**src/rtl/adder_arbiter.sv**
```systemverilog
// Round-robin arbiter sharing one registered WIDTH-bit adder among NREQ requesters.
// One result slot; a new request may replace a result in the cycle it drains.
module adder_arbiter #(
  parameter int WIDTH = 8,
  parameter int NREQ  = 4
) (
  input  logic                  clk,
  input  logic                  reset,
  input  logic [NREQ-1:0]       req_valid,
  input  logic [NREQ*WIDTH-1:0] req_a,
  input  logic [NREQ*WIDTH-1:0] req_b,
  output logic [NREQ-1:0]       req_ready,
  output logic                  res_valid,
  input  logic                  res_ready,
  output logic [WIDTH-1:0]      res_sum,
  output logic                  res_carry,
  output logic [2:0]            res_id,
  output logic [15:0]           op_count
);

  typedef enum logic {IDLE, BUSY} state_t;

  state_t           state_q;
  logic             res_valid_q;
  logic [WIDTH-1:0] res_sum_q;
  logic             res_carry_q;
  logic [2:0]       res_id_q;
  logic [2:0]       rr_ptr_q;
  logic [15:0]      op_count_q;

  logic             accept;
  logic             res_hs;
  logic             req_hs;
  logic [NREQ-1:0]  grant;
  logic [2:0]       gidx;
  logic             found;
  int               idx;
  logic [WIDTH-1:0] op_a;
  logic [WIDTH-1:0] op_b;
  logic [WIDTH:0]   sum_d;
  logic [2:0]       rr_ptr_d;

  assign res_hs = ~reset & (state_q == BUSY) & res_ready;
  assign accept = ~reset & ((state_q == IDLE) | res_hs);

  // First valid requester at or after rr_ptr, wrapping modulo NREQ
  always_comb begin
    grant = '0;
    gidx  = '0;
    found = 1'b0;
    idx   = 0;
    if (accept) begin
      for (int k = 0; k < NREQ; k++) begin
        idx = (int'(rr_ptr_q) + k) % NREQ;
        if (!found && req_valid[idx]) begin
          found      = 1'b1;
          gidx       = 3'(idx);
          grant[idx] = 1'b1;
        end
      end
    end
  end

  assign req_hs    = found;
  assign req_ready = grant;

  assign op_a     = req_a[int'(gidx)*WIDTH +: WIDTH];
  assign op_b     = req_b[int'(gidx)*WIDTH +: WIDTH];
  assign sum_d    = {1'b0, op_a} + {1'b0, op_b};
  assign rr_ptr_d = 3'((int'(gidx) + 1) % NREQ);

  always_ff @(posedge clk) begin
    if (reset) begin
      state_q     <= IDLE;
      res_valid_q <= 1'b0;
      res_sum_q   <= '0;
      res_carry_q <= 1'b0;
      res_id_q    <= '0;
      rr_ptr_q    <= '0;
      op_count_q  <= '0;
    end else begin
      if (req_hs) begin
        state_q     <= BUSY;
        res_valid_q <= 1'b1;
        res_sum_q   <= sum_d[WIDTH-1:0];
        res_carry_q <= sum_d[WIDTH];
        res_id_q    <= gidx;
        rr_ptr_q    <= rr_ptr_d;
      end else if (res_hs) begin
        state_q     <= IDLE;
        res_valid_q <= 1'b0;
      end
      if (res_hs) begin
        op_count_q <= op_count_q + 16'd1;
      end
    end
  end

  assign res_valid = res_valid_q;
  assign res_sum   = res_sum_q;
  assign res_carry = res_carry_q;
  assign res_id    = res_id_q;
  assign op_count  = op_count_q;

endmodule

```
**config.mk**
```make
export PLATFORM = asap7
export DESIGN_NAME = adder_arbiter
export DESIGN_NICKNAME = d
export VERILOG_FILES = /design/src/rtl/adder_arbiter.sv
export SDC_FILE = /design/constraint.sdc
export NUM_CORES = 1
export LEC_CHECK = 0
export BUFFER_PORTS_ARGS = -buffer_cell BUFx2_ASAP7_75t_R
export CORE_MARGIN = 0.5
export CORE_UTILIZATION = 47
export CORNER = TC
export CTS_BUF_LIST = BUFx16f_ASAP7_75t_R
export CTS_CLUSTER_SIZE = 40
export DETAILED_ROUTE_END_ITERATION = 16
export GPL_ROUTABILITY_DRIVEN = 0
export PLACE_DENSITY = 0.89
export SLEW_MARGIN = 0
export SYNTH_ARGS = -nofsm -noshare
export SYNTH_HDL_FRONTEND = slang
export SYNTH_SLANG_ARGS = --single-unit
```
**constraint.sdc**
```tcl
# times in ps, capacitances in fF
create_clock -name clk -period 480 [get_ports clk]
set_input_delay 96 -clock clk [delete_from_list [all_inputs] [get_ports clk]]
set_output_delay 96 -clock clk [all_outputs]
set_load 0.5 [all_outputs]
```
* After elaboration in Yosys (flattened, before gate mapping) *
Cells that the tools add are included.

storage, ports and cells
  bits of input ports = 71
  register bits = 31
  word-level logic and storage cells = 90
  output and inout bits = 33

operators by class
  muxes and demuxes = 42
  bitwise gates (word level) = 12
  reductions and logical operators = 14
  shift-type cells = 2
  magnitude comparators = 8
  $add $sub $neg = 6

operator list
  cell                                                                                 number
  32-bit by 7-bit variable part select with 8-bit output                               2
  4-bit two-way mux                                                                    8
  1-bit two-way mux                                                                    21
  16-bit by 1-bit adder with 16-bit output, second input constant                      1
  3-bit by 4-bit < comparator with 1-bit output, second input constant                 3
  3-bit two-way mux                                                                    4
  4-bit OR                                                                             3
  8-bit by 8-bit adder with 9-bit output                                               1
  3-bit by 1-bit greater-or-equal comparator with 1-bit output, second input constant  3
  1-bit binary-select mux with 2-bit select                                            4
  1-bit demux with 2-bit select                                                        4
  1-bit logical AND                                                                    7
  2-bit OR reduction                                                                   3
  2-bit by 1-bit adder with 2-bit output, second input constant                        2
  2-bit adder, second input constant                                                   2
  1-bit AND                                                                            3
  1-bit AND, first input constant                                                      3
  1-bit zero test                                                                      3
  2-bit by 3-bit < comparator with 1-bit output, second input constant                 1
  2-bit by 1-bit greater-or-equal comparator with 1-bit output, second input constant  1
  2-bit two-way mux                                                                    1
  1-bit NOT                                                                            2
  2-bit nonzero test                                                                   1
  1-bit OR                                                                             1

* Logic depth before layout (Yosys ltp) *
  depth after elaboration = 20
  depth in mapped cells = 17
  depth with buffers taken out = 14

* Least setup slack after synthesis *
OpenSTA, ideal clock, no wires.

  path kind = input to register
  from = in req_valid[0]
  to = reg res_sum_q[6], in the netlist res_sum[6]
  required time = 458.6 ps
  library setup time = 21.4 ps
  stages = 15
  arrival = 480.4 ps
  path slack = -21.9 ps
  cells stage by stage = BUFx2 -> AOI221x1 -> OAI21x1 -> BUFx2 -> AND2x2 -> AOI22x1 -> AOI22x1 -> INVx1 -> FAx1 -> INVx1 -> MAJx2 -> AOI221x1 -> OR2x2 -> XNOR2x2 -> OAI21x1

between the ends
  cells in the longest elaborated chain, start to end = 18
  elaborated cells on any way between the ends = 33
  those cells by class = add/sub (1); shift (2); mux (24); reduce/logical (6)

ends and longest elaborated chain
  element                                                                           RTL line  source
  start: declaration                                                                9         input logic [NREQ-1:0] req_valid,
  1-bit binary-select mux with 2-bit select                                         55        if (!found && req_valid[idx]) begin
  1-bit two-way mux (implied by the code)                                           55
  1-bit two-way mux                                                                 55
  1-bit two-way mux                                                                 52        if (accept) begin
  1-bit zero test                                                                   55
  1-bit logical AND                                                                 55
  1-bit two-way mux                                                                 55
  1-bit two-way mux                                                                 52
  [2 not listed]                                                                    -
  1-bit two-way mux                                                                 55
  1-bit two-way mux                                                                 52
  1-bit zero test                                                                   55
  1-bit logical AND                                                                 55
  3-bit two-way mux                                                                 55
  3-bit two-way mux                                                                 52
  32-bit by 7-bit variable part select with 8-bit output, on equally long branches  67, 68
  8-bit by 8-bit adder with 9-bit output                                            69        assign sum_d = {1'b0, op_a} + {1'b0, op_b};
  end signal: assignment                                                            85        res_sum_q <= sum_d[WIDTH-1:0];
  end: declaration                                                                  25        logic [WIDTH-1:0] res_sum_q;

Parallel ways exist; a longest one is shown, timed or not. The select of a mux whose other input is x is not followed.
A chain may end at the register's enable or synchronous reset.

* Worst setup path in the final report *
  from = reg rr_ptr_q[1]
  to = reg res_sum_q[6], in the netlist res_sum[6]

between the ends
  cells in the longest elaborated chain, start to end = 18
  elaborated cells on any way between the ends = 42
  those cells by class = add/sub (4); shift (2); mux (24); bitwise (3); reduce/logical (9)

ends and longest elaborated chain
  element                                                                          RTL line  source
  start: declaration                                                               28        logic [2:0] rr_ptr_q;
  start signal: assignment                                                         88        rr_ptr_q <= rr_ptr_d;
  branches (longest 18 deep; another with 2-bit by 1-bit adder with 2-bit output)  -

Parallel ways; which one is timed is not known. The select of a mux whose other input is x is not followed.

==> impl_metrics.toml <==
[run_status]
status = "finished, final reports clean"

[worst_setup_path]
end_kind = "flop"
slowest_delay_ps = 69
cp_common_cell = "INVx1"
criticalPathCategory = "reg -> reg"
required_ps = 503
cp_cell_sequence = "INVx1 -> AOI221x1 -> OAI21x1 -> AND4x1 -> NOR2x1 -> AOI22x1 -> INVx1 -> FAx1 -> INVx1 -> MAJx2 -> AOI221x1 -> OR2x2 -> XNOR2x2 -> OAI21x1"
crit_slowest_cell = "DFFHQNx1"
path_max_fanout = 6
cp.arrival_ps = 479
reg2reg_slack_ps = 24
start_kind = "flop"

[detailed_routing]
wirelength_um = 867
drt-m2-wl_um = 317
m3_length_um = 415
wl_m4_um = 95
vias = 3492
wl_per_cell_um = 1.70
routed_via_density = 6.85
first_pass_iters = 4
drtIter0Drc = 83
ant_nets = 0
drcViolationCount = 0

[synth]
yosys.area_share.simple_pct = 23.4
synth_adder_area_share_pct = 1.91
avgSynthCellArea_um2 = 0.119
ys_ff_latch = 30
synth-compound-area-share_pct = 35.4
synthCells = 319
seq_area_frac_synth_pct = 23.0
yosysUniqueCellTypes = 36
synth_comb_area_leader = "compound AO/OA/AOI/OAI gates"
synth_fp_nets = 391
yosys_warnings = 1
synth_xor_area_share_pct = 7.62
syn-cell-area_um2 = 38.1

[finish]
seqCellArea_um2 = 8.75
final_cell_mix = "BUFx2, INVx1, BUFx3"
multiInputGateArea_um2 = 26.3
area_delta_synth_final_pct = 34.7
layout_commonest_cell = "BUFx2"
drive_above_1_share_pct = 55.0
num_antenna_cells = 0
fin_area_um2 = 51.3
final_nets = 515
fillers = 439

[clock_tree]
htreeDepth = 2
cts_root_buffer = "BUFx16f"
clock_path_buffers = 2
cts_tree = "built"
postCtsSetupBuffers = 0
insertion_delay_ps = 39
cts-resized-gates = 0
numCtsBuffers = 5
path_clk_slew_ps = 10
cts.sinks = 30
holdBufCountCts = 0

[power]
cellPowerDensity_mw_per_mm2 = 7620
p_leak_nw = 47.2
vdd_drop_max_v = 0.00247

[placed_design]
io_buffers = 102
dp_hpwl_um = 730
placed_area_um2 = 49.3

[flow_run]
cap_viol_max_count = 0

[sta]
max_freq_mhz = 2190
finalSetupViolCount = 0
worst_slew_pin_slew_ps = 129
clock_skew_ps = 2.67
drv_slew = 0
period_share_pct = 95.0
relSlewSlack_pct = 59.8
final-hold-violation-count = 0
min_period_ps = 456
rsz0062_at_grt = "false"
fin_setup_tns_ps = 0

[grt]
track_usage_pct = 10.7
grt_pass1_vias = 3285
grt_pass1_wl_um = 1410
grt_max_degree = 23
grt_overflow_total = 0

[floorplanning]
start_util_pct = 48.0
coreArea_um2 = 79.4
row_count = 33
die_h_um = 10.0
ios = 104
die_area_um2 = 100
die_x_um = 10.0

[hold_path]
hold_class = "reg -> reg"
==> state kept, by name, summed over array words and instances, names as in the netlist <==
name       flops
res_carry      1
op_count      16
res_sum        8
res_valid      1
res_id         2
rr_ptr_q       2
==> critical path: cells and delay by family (launching register included) <==
kind                       cells  cell delay, ps
adders and majority gates      2              53
DFF                            1              69
buffers and inverters          3              67
and+or+nand+nor                3              80
xor gates and xnor gates       1              35
AOI/OAI and AO/OA              5             132
==> cells by family after synthesis <==
| group | count (synthesis) |
|---|---|
| and+or+nand+nor | 98 |
| adders and majority gates | 5 |
| xor gates and xnor gates | 18 |
| DFF | 30 |
| AOI/OAI and AO/OA | 108 |
| other | 1 |
| buffers and inverters | 59 |
==> power by group <==
group	switching [mW]	total (mW)	leakage (nW)	internal (mW)
combinational	0.0747	0.170	37.3	0.0952
clock	0.0362	0.123	3.17	0.0870
sequential	0.00608	0.0981	6.70	0.0920
total	0.117	0.391	47.2	0.274
==> area by class of cell <==
cell class                 instances  share of cell area (%)
clock buffer                       6                    3.75
tap                               66                    3.75
timing repair buffer             137                    20.7
inverter                          39                    3.32
clock inverter                     2                   0.227
multi-input combinational        229                    51.2
sequential                        30                    17.0
tie                                1                  0.0852
==> per-layer routing <==
metal / vias up / GRT usage, % / share of wire (%)
M7: - / 0 / 0
M6: 0 / 0 / 0
M5: 2 / 3.25 / 4.4
M4: 58 / 2.72 / 11
M3: 275 / 21.6 / 48
M2: 1763 / 24.4 / 37
M1: 1394 / - / -
==> synthesized netlist by cell type (all sizes together) <==
| master | count | area share (%) |
|---|---|---|
| INV | 39 | 4.5 |
| FA | 1 | 0.54 |
| XNOR2 | 16 | 6.8 |
| XOR2 | 2 | 0.84 |
| AOI221 | 3 | 1.6 |
| AOI211 | 1 | 0.46 |
| OA211 | 22 | 6.7 |
| AO211 | 5 | 3.1 |
| NOR2 | 6 | 1.4 |
| OR2 | 10 | 2.3 |
| AO22 | 4 | 1.4 |
| OA21 | 16 | 4.3 |
| OAI22 | 1 | 0.38 |
| OR4 | 6 | 1.6 |
| AND2 | 19 | 4.4 |
| AO32 | 3 | 0.92 |
| AO221 | 11 | 4.2 |
| AO222 | 2 | 0.92 |
| AND4 | 4 | 1.1 |
| TIELO | 1 | 0.11 |
| OR5 | 1 | 0.31 |
| NAND3 | 2 | 0.84 |
| AND3 | 25 | 5.8 |
| NAND2 | 10 | 2.3 |
| AOI22 | 3 | 1.1 |
| OR3 | 15 | 3.4 |
| OAI21 | 15 | 4.6 |
| AO21 | 20 | 4.6 |
| MAJ | 4 | 1.4 |
| DFFHQN | 30 | 23 |
| BUF | 20 | 4.1 |
| OA31 | 2 | 1.1 |
==> path summary, 6_finish.rpt <==
kind	startpoint	to	cells after the start
min reg2reg	res_sum[0]	res_sum[0]	2
max	rr_ptr_q[1]	res_sum[6]	14
max reg2reg	rr_ptr_q[1]	res_sum[6]	14
min	res_sum[0]	res_sum[0]	2
==> stage by stage <==
stage                     cells  worst slack [ps]  total power [mW]  util (%)  hold slack, ps
after global routing        510              5.02             0.402      64.7            66.5
after detailed placement    502             -5.04             0.269      62.1            64.2
after floorplan             319             0.229             0.229         -            61.3
after CTS                   510              26.2             0.391      64.7            64.9
after global placement      502              5.62             0.266      62.1            63.5
final                       510              24.1             0.391      64.7            64.6
Power figures use the tool's default switching activity.
